### src/rtl/deal_pkg.sv
// Shared types for the blackjack round controller: FSM states, result codes, defaults.
// Pure declarations, no timing or flow-control behaviour of its own.
package deal_pkg;

  localparam int DEF_BANK_STAND = 17;
  localparam int DEF_LIMIT      = 21;

  typedef enum logic [3:0] {
    ST_IDLE,
    ST_CLR,
    ST_DEAL_P1,
    ST_DEAL_B1,
    ST_DEAL_P2,
    ST_DEAL_B2,
    ST_PLAYER,
    ST_P_DRAW,
    ST_BANK,
    ST_B_DRAW,
    ST_JUDGE,
    ST_DONE
  } state_t;

  typedef enum logic [1:0] {
    RES_NONE,
    RES_WIN,
    RES_LOSE,
    RES_DRAW
  } result_t;

  // Card counters stick at 7 rather than wrapping.
  function automatic logic [2:0] sat_inc3(input logic [2:0] c);
    return (c == 3'd7) ? c : c + 3'd1;
  endfunction

endpackage

### src/rtl/deal_scheduler_hand_judge.sv
// Combinational round judge: hand totals plus natural flag in, result code out.
// Zero latency, no flow control.
module hand_judge
  import deal_pkg::*;
#(
  parameter int TOTAL_W = 7,
  parameter int LIMIT   = DEF_LIMIT
) (
  input  logic [TOTAL_W-1:0] i_p_total,
  input  logic [TOTAL_W-1:0] i_b_total,
  input  logic               i_natural,
  output logic [1:0]         o_result
);

  localparam logic [TOTAL_W-1:0] L_LIMIT = TOTAL_W'(LIMIT);

  always_comb begin
    o_result = RES_DRAW;
    if (i_p_total > L_LIMIT) begin
      o_result = RES_LOSE;
    end else if (i_natural) begin
      o_result = (i_b_total == L_LIMIT) ? RES_DRAW : RES_WIN;
    end else if (i_b_total > L_LIMIT) begin
      o_result = RES_WIN;
    end else if (i_p_total > i_b_total) begin
      o_result = RES_WIN;
    end else if (i_p_total < i_b_total) begin
      o_result = RES_LOSE;
    end
  end

endmodule

### src/rtl/deal_scheduler.sv
// Blackjack round sequencer: deals P,B,P,B, runs player turns and bank draw-to-stand, judges.
// card_ack is combinational on card_valid in draw states; a stalled source holds the state indefinitely.
module deal_scheduler
  import deal_pkg::*;
#(
  parameter int TOTAL_W    = 7,
  parameter int BANK_STAND = DEF_BANK_STAND,
  parameter int LIMIT      = DEF_LIMIT
) (
  input  logic               clk,
  input  logic               rst,
  input  logic               start,
  input  logic               hit,
  input  logic               stay,
  input  logic               card_valid,
  input  logic [3:0]         card_value,
  output logic               card_ack,
  output logic               p_load,
  output logic               b_load,
  output logic [3:0]         card_out,
  output logic               hand_clr,
  input  logic [TOTAL_W-1:0] p_total,
  input  logic [TOTAL_W-1:0] b_total,
  output logic [2:0]         p_cards,
  output logic [2:0]         b_cards,
  output logic               busy,
  output logic               win,
  output logic               lose,
  output logic               draw
);

  localparam logic [TOTAL_W-1:0] L_LIMIT = TOTAL_W'(LIMIT);
  localparam logic [TOTAL_W-1:0] L_STAND = TOTAL_W'(BANK_STAND);

  state_t     r_state;
  logic [2:0] r_p_cards;
  logic [2:0] r_b_cards;
  logic       r_busy;
  logic       r_win;
  logic       r_lose;
  logic       r_draw;

  logic       w_draw_st;
  logic       w_to_p;
  logic       w_natural;
  logic [1:0] w_result;

  always_comb begin
    w_draw_st = 1'b0;
    w_to_p    = 1'b0;
    case (r_state)
      ST_DEAL_P1, ST_DEAL_P2, ST_P_DRAW: begin
        w_draw_st = 1'b1;
        w_to_p    = 1'b1;
      end
      ST_DEAL_B1, ST_DEAL_B2, ST_B_DRAW: w_draw_st = 1'b1;
      default: ;
    endcase
  end

  assign card_ack = w_draw_st & card_valid;
  assign p_load   = card_ack & w_to_p;
  assign b_load   = card_ack & ~w_to_p;
  assign card_out = card_value;
  assign hand_clr = (r_state == ST_CLR);

  // Only a two-card 21 counts as a natural; later 21s are ordinary totals.
  assign w_natural = (r_p_cards == 3'd2) && (p_total == L_LIMIT);

  hand_judge #(
    .TOTAL_W (TOTAL_W),
    .LIMIT   (LIMIT)
  ) u_judge (
    .i_p_total (p_total),
    .i_b_total (b_total),
    .i_natural (w_natural),
    .o_result  (w_result)
  );

  always_ff @(posedge clk) begin
    if (!rst) begin
      r_state   <= ST_IDLE;
      r_p_cards <= 3'd0;
      r_b_cards <= 3'd0;
      r_busy    <= 1'b0;
      r_win     <= 1'b0;
      r_lose    <= 1'b0;
      r_draw    <= 1'b0;
    end else begin
      if (card_ack) begin
        if (w_to_p) r_p_cards <= sat_inc3(r_p_cards);
        else        r_b_cards <= sat_inc3(r_b_cards);
      end
      case (r_state)
        ST_IDLE, ST_DONE: begin
          if (start) begin
            r_state   <= ST_CLR;
            r_p_cards <= 3'd0;
            r_b_cards <= 3'd0;
            r_busy    <= 1'b1;
            r_win     <= 1'b0;
            r_lose    <= 1'b0;
            r_draw    <= 1'b0;
          end
        end
        ST_CLR:     r_state <= ST_DEAL_P1;
        ST_DEAL_P1: if (card_valid) r_state <= ST_DEAL_B1;
        ST_DEAL_B1: if (card_valid) r_state <= ST_DEAL_P2;
        ST_DEAL_P2: if (card_valid) r_state <= ST_DEAL_B2;
        ST_DEAL_B2: if (card_valid) r_state <= ST_PLAYER;
        ST_PLAYER: begin
          if (w_natural || (p_total > L_LIMIT)) r_state <= ST_JUDGE;
          else if (stay)                        r_state <= ST_BANK;
          else if (hit)                         r_state <= ST_P_DRAW;
        end
        ST_P_DRAW:  if (card_valid) r_state <= ST_PLAYER;
        ST_BANK:    r_state <= (b_total < L_STAND) ? ST_B_DRAW : ST_JUDGE;
        ST_B_DRAW:  if (card_valid) r_state <= ST_BANK;
        ST_JUDGE: begin
          r_win   <= (w_result == RES_WIN);
          r_lose  <= (w_result == RES_LOSE);
          r_draw  <= (w_result == RES_DRAW);
          r_busy  <= 1'b0;
          r_state <= ST_DONE;
        end
        default:    r_state <= ST_IDLE;
      endcase
    end
  end

  assign p_cards = r_p_cards;
  assign b_cards = r_b_cards;
  assign busy    = r_busy;
  assign win     = r_win;
  assign lose    = r_lose;
  assign draw    = r_draw;

endmodule

### config.mk
export PLATFORM = asap7
export DESIGN_NAME = deal_scheduler
export DESIGN_NICKNAME = d
export VERILOG_FILES = /design/src/rtl/deal_pkg.sv /design/src/rtl/deal_scheduler_hand_judge.sv /design/src/rtl/deal_scheduler.sv
export SDC_FILE = /design/constraint.sdc
export NUM_CORES = 1
export LEC_CHECK = 0
export BUFFER_PORTS_ARGS = -buffer_cell BUFx2_ASAP7_75t_R
export CORE_UTILIZATION = 53
export CORNER = BC
export DETAILED_ROUTE_END_ITERATION = 8
export GPL_TIMING_DRIVEN = 0
export PLACE_DENSITY = 0.87
export RECOVER_POWER = 50
export SLEW_MARGIN = 0
export SYNTH_ARGS = -nofsm -noshare
export SYNTH_HDL_FRONTEND = slang
export SYNTH_SLANG_ARGS = --single-unit
### constraint.sdc
# times in ps, capacitances in fF
create_clock -name clk -period 230 [get_ports clk]
set_input_delay 46 -clock clk [delete_from_list [all_inputs] [get_ports clk]]
set_output_delay 46 -clock clk [all_outputs]
set_load 1 [all_outputs]
Word-level counts from Yosys, hierarchy flattened
Cells that the tools add are included.
- add/sub/neg operators: 2
- magnitude comparators: 5
- equal/unequal tests: 26
- mux-type cells: 35
- bitwise logic cells: 4
- reduce and logical (&&, ||, !) cells: 10
- operators by type and width (cell ; number):
    $pmux 4 s10 ; 1
    $mux 4 ; 9
    $mux 3 ; 10
    $eq 4x3->1 const B ; 4
    $eq 4x4->1 const B ; 4
    $eq 7x5->1 const B ; 2
    $gt 7x5->1 const B ; 2
    $mux 2 ; 6
    $ne 2x2->1 const B ; 5
    $eq 4x2->1 const B ; 2
    $pmux 1 s2 ; 4
    $gt 7x7->1 ; 1
    $lt 7x5->1 const B ; 1
    $lt 7x7->1 ; 1
    $reduce_and 7->1 ; 1
    $add 3x1->3 const B ; 2
    $eq 3x3->1 const B ; 2
    $reduce_or 6->1 ; 1
    $mux 1 ; 5
    $eq 2x2->1 const B ; 2
    $eq 4x1->1 const B ; 1
    $logic_not 4->1 ; 1
    $ne 4x4->1 const B ; 1
    $reduce_or 2->1 ; 2
    other kinds (10) ; 12
- bits in registers: 14
- output and inout bits: 18
- word-level logic and storage cells: 89

Depth between registers and ports, before layout
Gate-level depths: netlist (run 1).
- word-level depth: 8
- mapped depth: 9
- gate-level depth less buffers: 7

Hierarchy
Synthesis (run 1) repeated with hierarchy kept, for this count alone.
- cells, all modules: 186
- area, all modules: 20.004 µm²
- by module, submodules not included (module ; instances ; cells each ; area each (µm²) ; seq. area each (µm²)):
    deal_scheduler ; 1 ; 149 ; 16.096 ; 4.082
    hand_judge ; 1 ; 37 ; 3.907 ; 0.000

Least setup slack after synthesis (run 1)
No wires, ideal clock.
- path type: reg-to-reg
- from: register r_p_cards[1], in the netlist p_cards[1]
- to: register r_state[2]
- setup time: 15.2 ps
- data arrival time: 186.0 ps
- required time: 214.8 ps
- setup slack: 28.8 ps
- stages on the path, launching flop included: 9
- clock period less this slack: 201.2 ps
- cell sequence: DFFHQNx1 INVx4 AND5x1 AND2x2 NOR3x1 AO21x1 BUFx6f OAI21x1 AND3x2
- cells in the longest elaborated chain, start to end: 5
- ends and longest elaborated chain (element ; RTL line ; text):
    start: declaration ; deal_scheduler.sv:36 ; logic [2:0] r_p_cards;
    start signal: assignment ; deal_scheduler.sv:91 ; if (w_to_p) r_p_cards <= sat_inc3(r_p_cards);
    $eq 3x2->1 * ; deal_scheduler.sv:68 ; assign w_natural = (r_p_cards == 3'd2) && (p_total == L_LIMIT);
    $logic_and 1x1->1 * ; deal_scheduler.sv:68 ;
    $logic_or 1x1->1 * ; deal_scheduler.sv:112 ; if (w_natural || (p_total > L_LIMIT)) r_state <= ST_JUDGE;
    $ne 4x4->1 (no source line) or $mux 4 (tied branches) ; - ;
    $reduce_and 7->1 (no source line) or $pmux 4 s10 (tied branches) ; - ;
    end signal: assignment ; deal_scheduler.sv:117 ; ST_BANK: r_state <= (b_total < L_STAND) ? ST_B_DRAW : ST_JUDGE;
    end: declaration ; deal_scheduler.sv:35 ; state_t r_state;
Mark *: on every way between the ends. The rest lies on a longest branch, timed or not.
A chain may end at the register's enable or synchronous reset.

Worst setup path after layout (run 1)
- from: register r_state[1]
- to: output card_ack
- cells in the longest elaborated chain, start to end: 4
- ends and longest elaborated chain (element ; RTL line ; text):
    $eq 4x4->1 (tied with other cells) ; deal_scheduler.sv:51 ; case (r_state)
    $reduce_or 6->1 (no source line) * ; - ;
    $mux 1 * ; deal_scheduler.sv:51 ;
    $and 1x1->1 * ; deal_scheduler.sv:61 ; assign card_ack = w_draw_st & card_valid;
    end: declaration ; deal_scheduler.sv:17 ; output logic card_ack,
Marks and branches as above.

==> impl_metrics.py, run 1 <==
metrics = {
    "status": {
        "status": "complete, no violations",
    },
    "placement": {
        "placedCellCount": 254,
        "place_area_um2": 22.8,
        "dpl.hpwl_um": 301,
        "gp_congestion": 0.479,
        "port_buffers": 36,
        "pre_cts_ws_ps": 4.52,
    },
    "clocking": {
        "clock_latency_ps": 32,
        "cts_root_buf": "BUFx2",
        "post-cts-setup-buffers": 0,
        "cts_buffer_depth": 2,
        "cts_tree": "done",
        "clock-sinks": 14,
        "ctsHoldBuffers": 0,
        "numCtsBuffers": 3,
        "h-tree-depth": 1,
        "clk_pin_slew_ps": 20,
    },
    "power": {
        "swShare_pct": 37.6,
        "pwr-share-comb_pct": 63.9,
        "intPower_mw": 0.327,
        "peakVddDrop_mv": 4.78,
        "seqPwrFrac_pct": 24.5,
        "cellPowerDensity_nw_per_um2": 22500,
        "finalPower_mw": 0.524,
        "cellLeakagePower_nw": 15.6,
        "switching_power_mw": 0.197,
        "p_clk_share_pct": 11.6,
    },
    "sta": {
        "fin_crit_sh_pct": 98.0,
        "skew_ps": 2.52,
        "rsz0062_at_grt": "true",
        "slew_headroom_pct": 86.7,
        "setup_ws_ps": 4.51,
        "clock.fmax_mhz": 4430,
        "hold_viol_final": 0,
        "drv_slew": 0,
        "setup_violations": 0,
        "worst_pin_slew_ps": 42.7,
        "period_minus_slack_ps": 225,
    },
    "floorplan": {
        "core-area_um2": 33.7,
        "start_util_pct": 56.2,
        "fp-row-count": 21,
        "die-area_um2": 63.6,
        "die_w_um": 7.98,
        "ios": 42,
        "die_y_um": 7.98,
    },
    "synthesis": {
        "synth_top_area_share_pct": 21.6,
        "syn_inst": 176,
        "syn_area_um2": 18.9,
        "synth.area.top_cells": "DFFHQNx1 22%, AO21x1 8.8%, NAND2x1 6.5%",
        "synthArstFlopShare_pct": 0,
        "ys.warnings.count": 1,
        "ys_seq_area_share_pct": 21.6,
        "post-synth-top-count-cell": "INVx1",
        "syn-mean-instance-area_um2": 0.108,
        "synth-main-ff-cell": "DFFHQNx1",
        "syn-num-nets": 200,
        "synth.distinct_cells": 33,
        "synthTopCellsByCount": "27 x INVx1, 19 x AO21x1, 14 x DFFHQNx1, 14 x NAND2x1, 11 x AND2x2",
        "synth_area_leader_cell": "DFFHQNx1",
        "synth-seq-cells": 14,
    },
    "layout": {
        "final_cells": 257,
        "drive_above_1_share_pct": 46.0,
        "nNetsFinal": 240,
        "finalInstanceArea_um2": 23.3,
        "area_growth_pct": 23.0,
        "diodes": 0,
        "final_util_pct": 69.2,
    },
    "critical_path": {
        "cp_data_required_time_ps": 184,
        "reg2reg_slack_ps": 24,
        "arrival_ps": 179,
        "critPathMaxFanout": 10,
        "critPathLaunchType": "flop",
        "cp-end-kind": "output pin",
        "worstSetupPathType": "reg -> out",
    },
    "routing": {
        "ant_nets": 0,
        "vias": 1590,
        "dr.pass1.iters": 2,
        "drt_iter0_markers": 30,
        "drcViolationCount": 0,
        "wl_per_cell_um": 1.41,
        "via_per_inst": 6.19,
        "wl_um": 362,
    },
    "global_route": {
        "grt_overflow": 0,
        "grt_pass1_wl_um": 603,
        "grt_max_degree": 17,
        "grt_pass1_vias": 1517,
        "groute.usage.overall_pct": 7.48,
    },
    "job": {
        "cap_violations": 0,
    },
    "hold_path": {
        "hp-class": "in -> reg",
    },
}
==> placed cells by master (no fill, tap or decap), types with 5 or more instances in the layout <==
cell type and instances:
AND2x2 11, INVx1 26, XNOR2x2 6, OR3x1 9, OA21x2 7, NAND2x1 14, OA211x2 9, NOR2x1 5
AND3x1 7, AO21x1 19, BUFx2 44, DFFHQNx1 14
==> registers in the layout, indices dropped and copies added, names as in the netlist <==
register	flops
win	1
busy	1
r_state	4
b_cards	3
draw	1
p_cards	3
lose	1
==> layout make-up <==
cell class | instances | area, um^2
Multi-Input combinational cell | 120 | 12.3
Fill cell | 187 | 10.4
Sequential cell | 14 | 4.08
Timing Repair Buffer | 36 | 2.62
Inverter | 30 | 1.44
Buffer | 11 | 1.24
Tap cell | 42 | 1.22
Clock buffer | 4 | 0.335
==> worst max-delay path, cell delays in order (launching register included) <==
cell      delay [ps]
DFFHQNx1          39
BUFx6f            20
BUFx12f           16
AND3x1            12
AO21x1            15
AO22x1            18
AND2x2            13
BUFx2             13
==> path summary, 6_finish.rpt <==
kind,startpoint,to,cells past startpoint
worst min-delay path,rst,busy$_SDFFE_PN0P_,2
worst max register to register,p_cards[1]$_SDFF_PN0_,r_state[1]$_SDFFE_PN0P_,8
worst max-delay path,r_state[1]$_SDFFE_PN0P_,card_ack,7
worst min register to register,busy$_SDFFE_PN0P_,busy$_SDFFE_PN0P_,2
==> power by group through the flow <==
stage	Sequential, mW	Clock (mW)	Combinational (mW)
final	0.128	0.0609	0.335
after global routing	0.129	0.0644	0.348
after CTS	0.128	0.0616	0.326
after detailed placement	0.132	0	0.325
after global placement	0.131	0	0.324
after floorplan	0.131	0	0.276
==> what timing repair did <==
action | in CTS | in global routing
pin swaps | 0 | 0
gates cloned | 0 | 0
gates resized for setup | 3 | 4
endpoints found under the hold margin | 0 | 0
endpoints found under the setup margin | 1 | 2
==> cells by family after synthesis <==
family | Yosys count | synth area share (%)
and+or+nand+nor | 64 | 31.7
AOI/OAI and AO/OA | 47 | 26.0
buffers and inverters | 42 | 13.2
DFF | 14 | 21.6
xor gates and xnor gates | 8 | 6.77
adders and majority gates | 1 | 0.693
==> routing by layer <==
layer | track usage [%] | vias up | routed length [um]
M1 | - | 674 | -
M2 | 15.5 | 818 | 132
M3 | 14.8 | 80 | 169
M4 | 2.87 | 18 | 39
M5 | 3.66 | 0 | 20
M6 | 0 | 0 | 0
M7 | 0 | - | 0
==> metrics by stage <==
stage | hold slack (ps) | setup TNS [ps]
floorplan | 43.7 | 0
global placement | 44.6 | 0
detailed placement | 44.4 | 0
CTS | 31.3 | 0
global route | 31.9 | -1.62
finish | 31.7 | 0
Power figures use the tool's default switching activity.
==> run 2, diff against run 1 <==
PLACE_DENSITY = unset   (was 0.87)
PLACE_DENSITY_LB_ADDON = 0.05   (was unset)
==> impl_metrics.py, run 2 (same netlist as run 1, synthesis figures left out) <==
metrics = {
    "sta": {
        "drv_slew": 0,
        "slew_headroom_pct": 86.4,
        "period_minus_slack_ps": 224,
        "fin_crit_sh_pct": 97.5,
        "rsz0062_at_grt": "true",
        "final.setup.tns_ps": 0,
        "setup_violations": 0,
        "skew_ps": 1.96,
        "clock.fmax_mhz": 4460,
        "hold_viol_final": 0,
        "fin_hold_ws_ps": 32.1,
        "worst_pin_slew_ps": 43.4,
    },
    "critical_path": {
        "worstSetupPathType": "reg -> out",
        "cp_data_required_time_ps": 184,
        "critPathLaunchType": "flop",
        "critPathMaxFanout": 10,
        "cp-end-kind": "output pin",
        "arrival_ps": 178,
    },
    "global_route": {
        "m4_usage_pct": 4.17,
        "groute.usage.overall_pct": 7.83,
        "grt_pass1_vias": 1598,
        "grt_pass1_wl_um": 632,
        "grt_overflow": 0,
        "grt_max_degree": 17,
        "grt.busiest_layer": "M3",
        "grt_use_m3_pct": 17.0,
        "use_m2_pct": 14.9,
    },
    "power": {
        "finalPower_mw": 0.511,
        "peakVddDrop_mv": 4.16,
        "pwr-share-comb_pct": 65.9,
        "swShare_pct": 38.0,
        "cellPowerDensity_nw_per_um2": 22000,
        "p_clk_share_pct": 9.0,
        "seqPwrFrac_pct": 25.2,
        "intPower_mw": 0.317,
        "cellLeakagePower_nw": 15.5,
        "switching_power_mw": 0.194,
    },
    "routing": {
        "drt_iter0_markers": 15,
        "via_per_inst": 6.30,
        "wl_per_cell_um": 1.46,
        "ant_nets": 0,
        "vias": 1613,
        "drcViolationCount": 0,
        "wl_um": 375,
        "dr.pass1.iters": 3,
    },
    "layout": {
        "nNetsFinal": 240,
        "layout_commonest_cell": "BUFx2",
        "largest_reg_flops": 4,
        "largest_register": "r_state",
        "area_growth_pct": 22.4,
        "finalInstanceArea_um2": 23.2,
        "drive_above_1_share_pct": 45.8,
        "diodes": 0,
        "layout_common_cells": "44 x BUFx2, 26 x INVx1, 19 x AO21x1",
    },
    "placement": {
        "gp_congestion": 0.514,
        "port_buffers": 36,
        "place_area_um2": 22.8,
        "dpl.hpwl_um": 320,
    },
    "status": {
        "status": "complete, no violations",
    },
    "floorplan": {
        "start_util_pct": 56.2,
        "die-area_um2": 63.6,
        "ios": 42,
        "core-area_um2": 33.7,
        "die_y_um": 7.98,
        "fp-row-count": 21,
        "die_w_um": 7.98,
    },
    "clocking": {
        "ctsHoldBuffers": 0,
        "clk_pin_slew_ps": 18,
        "numCtsBuffers": 3,
        "clock_latency_ps": 31,
        "clock-sinks": 14,
        "cts_buffer_depth": 2,
        "cts_tree": "done",
        "cts_root_buf": "BUFx2",
        "h-tree-depth": 1,
    },
    "job": {
        "cap_violations": 0,
    },
    "hold_path": {
        "hp-class": "in -> reg",
    },
}
==> run 2: layout make-up <==
cell class | instances | area (um^2)
Buffer | 11 | 1.24
Clock buffer | 3 | 0.219
Fill cell | 209 | 10.5
Inverter | 30 | 1.44
Multi-Input combinational cell | 120 | 12.3
Sequential cell | 14 | 4.08
Tap cell | 42 | 1.22
Timing Repair Buffer | 36 | 2.62
==> run 2: repair_timing <==
item | CTS | global route
resized for setup | 3 | 4
endpoints found under the setup margin | 1 | 2
cloned | 0 | 0
setup buffers | 0 | 0
pin swaps | 0 | 0
==> run 2: worst max-delay path: stages, from the launching register on <==
cell and delay, ps:
DFFHQNx1 39, BUFx6f 19, BUFx12f 16, AND3x1 12, AO21x1 15, AO22x1 18
AND2x2 13, BUFx2 13
==> run 2: final timing paths <==
path                                              start                      end  slack [ps]  cells after the start
worst min-delay path                                rst        lose$_SDFFE_PN0P_          32                      2
worst max register to register    p_cards[1]$_SDFF_PN0_  r_state[2]$_SDFFE_PN0P_          25                      8
worst max-delay path            r_state[1]$_SDFFE_PN0P_                 card_ack           6                      7
worst min register to register        busy$_SDFFE_PN0P_        busy$_SDFFE_PN0P_          46                      2
==> run 2: per-stage QoR <==
stage               util [%]  instances  worst slack (ps)
floorplan                  -        176              28.8
global placement        67.7        254              7.53
detailed placement      67.7        254              6.24
CTS                     68.3        256              1.82
global route            68.8        256             -1.01
finish                  68.8        256              5.73
==> run 2: routing by layer <==
metal | wire, um | vias to the layer above
M7 | 0 | -
M6 | 0 | 0
M5 | 13 | 0
M4 | 39 | 21
M3 | 190 | 78
M2 | 131 | 841
M1 | - | 673
==> run 2: power by group through the flow <==
stage          combinational (mW)  sequential (mW)  clock, mW
2_1_floorplan               0.276            0.131          0
3_5_place_dp                0.327            0.132          0
4_1_cts                     0.327            0.129     0.0471
6_report                    0.336            0.129     0.0458
3_3_place_gp                0.322            0.132          0
5_1_grt                     0.349            0.130     0.0497
==> run 3, diff against run 2 <==
HOLD_SLACK_MARGIN = 8.0   (was unset)
MAX_ROUTING_LAYER = M5   (was unset)
SETUP_SLACK_MARGIN = 50.0   (was unset)
==> impl_metrics.py, run 3 (same netlist as run 1, synthesis figures left out) <==
metrics = {
    "critical_path": {
        "crit_start": "r_state[1]$_SDFFE_PN0P_",
        "max_stage_delay_ps": 39,
        "critPathTopFamily": "buffers and inverters",
        "cp-end-kind": "output pin",
        "reg2reg_slack_ps": 18,
        "cpMaxStageDelayCell": "DFFHQNx1",
        "r2r_start": "r_state[1]$_SDFFE_PN0P_",
        "crit_chain": "BUFx6f -> BUFx12f -> AND3x1 -> AO21x1 -> AO22x1 -> AND2x2 -> BUFx3",
        "critPathMaxFanout": 4,
        "cp_data_required_time_ps": 184,
        "r2r_end": "r_state[2]$_SDFFE_PN0P_",
        "crit_end": "card_ack",
        "critPathLaunchType": "flop",
        "worst-path-stages": 7,
        "path_buf_inv": 3,
        "worstSetupPathType": "reg -> out",
        "reg2regPathDepth": 10,
        "arrival_ps": 175,
    },
    "routing": {
        "wl_um": 416,
        "ant_nets": 0,
        "drt_iter0_markers": 60,
        "drcViolationCount": 0,
        "vias": 1725,
        "wl_m2_um": 157,
        "via_per_inst": 6.34,
        "wl_m4_um": 42,
        "dr.pass1.iters": 2,
        "wl_m3_um": 200,
        "wl_per_cell_um": 1.53,
    },
    "floorplan": {
        "die_y_um": 7.98,
        "die_w_um": 7.98,
        "die-area_um2": 63.6,
        "fp-row-count": 21,
        "start_util_pct": 56.2,
        "core-area_um2": 33.7,
        "ios": 42,
    },
    "placement": {
        "port_buffers": 36,
        "dpl.hpwl_um": 306,
        "placedCellCount": 254,
        "gp_congestion": 0.535,
    },
    "layout": {
        "area_growth_pct": 36.8,
        "diodes": 0,
        "largest_reg_flops": 4,
        "largest_register": "r_state",
        "final_cells": 272,
        "drive_above_1_share_pct": 52.6,
        "nNetsFinal": 255,
        "layout_commonest_cell": "BUFx2",
        "layout_common_cells": "40 x BUFx2, 25 x INVx1, 19 x AO21x1",
    },
    "sta": {
        "period_minus_slack_ps": 221,
        "skew_ps": 2.00,
        "worst_pin_slew_ps": 43.9,
        "setup_violations": 0,
        "drv_slew": 0,
        "fin_crit_sh_pct": 96.0,
        "clock.fmax_mhz": 4530,
        "hold_viol_final": 0,
        "final.setup.tns_ps": 0,
        "slew_headroom_pct": 86.3,
        "rsz0062_at_grt": "true",
    },
    "clocking": {
        "clk_pin_slew_ps": 19,
        "clock-sinks": 14,
        "cts_root_buf": "BUFx2",
        "clock_latency_ps": 31,
        "ctsHoldBuffers": 0,
        "numCtsBuffers": 3,
        "cts_buffer_depth": 2,
        "cts_tree": "done",
        "h-tree-depth": 1,
    },
    "power": {
        "cellLeakagePower_nw": 18.9,
        "cellPowerDensity_nw_per_um2": 23700,
        "peakVddDrop_mv": 8.51,
    },
    "global_route": {
        "grt_max_degree": 11,
        "groute.usage.overall_pct": 11.6,
        "grt_pass1_wl_um": 701,
        "grt_overflow": 0,
        "grt_pass1_vias": 1624,
    },
    "job": {
        "cap_violations": 0,
    },
    "hold_path": {
        "hp-class": "in -> reg",
        "holdPathStages": 2,
    },
    "status": {
        "status": "complete, no violations",
    },
}
==> run 3: power by group <==
part / switching (mW) / internal [mW]
registers: 0.00899 / 0.119
logic: 0.183 / 0.243
clock network: 0.0307 / 0.0280
total: 0.223 / 0.390
==> run 3: worst min-delay path by stage <==
| stage | start | to | slack (ps) |
|---|---|---|---|
| after floorplan | busy$_SDFFE_PN0P_ | busy$_SDFFE_PN0P_ | 44 |
| after global placement | busy$_SDFFE_PN0P_ | busy$_SDFFE_PN0P_ | 45 |
| after detailed placement | busy$_SDFFE_PN0P_ | busy$_SDFFE_PN0P_ | 45 |
| after CTS | rst | lose$_SDFFE_PN0P_ | 32 |
| after global routing | rst | busy$_SDFFE_PN0P_ | 32 |
| final | rst | lose$_SDFFE_PN0P_ | 33 |
==> run 3: cell type report <==
cell class                 instances  area [um^2]
fill                             182         7.77
buffer                            12         1.39
tap                               42         1.22
clock buffer                       4        0.335
timing repair buffer              50         4.37
sequential                        14         4.08
inverter                          30         1.50
multi-input combinational        120         13.0
==> run 3: through the flow <==
step | hold slack, ps | instance area (um^2) | power (mW) | util, % | setup WS (ps)
final | 33.4 | 25.9 | 0.613 | 76.9 | 9.24
after global placement | 44.9 | 23.1 | 0.458 | 68.6 | 13.9
after CTS | 32.5 | 25.3 | 0.585 | 75.2 | 11.9
after floorplan | 43.7 | 19.3 | 0.411 | - | 34.7
after detailed placement | 45.1 | 23.1 | 0.460 | 68.6 | 14.0
after global routing | 31.6 | 25.9 | 0.632 | 76.9 | 2.94
==> run 3: what timing repair did <==
item	in CTS	in global routing
setup endpoints to repair	18	15
setup buffers	10	4
cloned	0	0
pin swaps	7	5
resized for setup	29	7
==> run 3: metal layers <==
metal | up-vias | global-route usage [%] | part of all wire [%]
M1 | 704 | - | -
M2 | 882 | 19.7 | 38
M3 | 121 | 17.8 | 48
M4 | 18 | 2.19 | 10
M5 | 0 | 3.52 | 3.8
M6 | 0 | - | 0
M7 | - | - | 0
==> run 3: worst register-to-register path: stages, from the launching register on <==
cell and delay, ps:
DFFHQNx1 41, BUFx6f 17, BUFx6f 16, INVx6 6
AO21x1 15, AO32x1 20, AO32x1 25, AO21x1 20
BUFx6f 16, OAI21x1 11, AND3x2 21
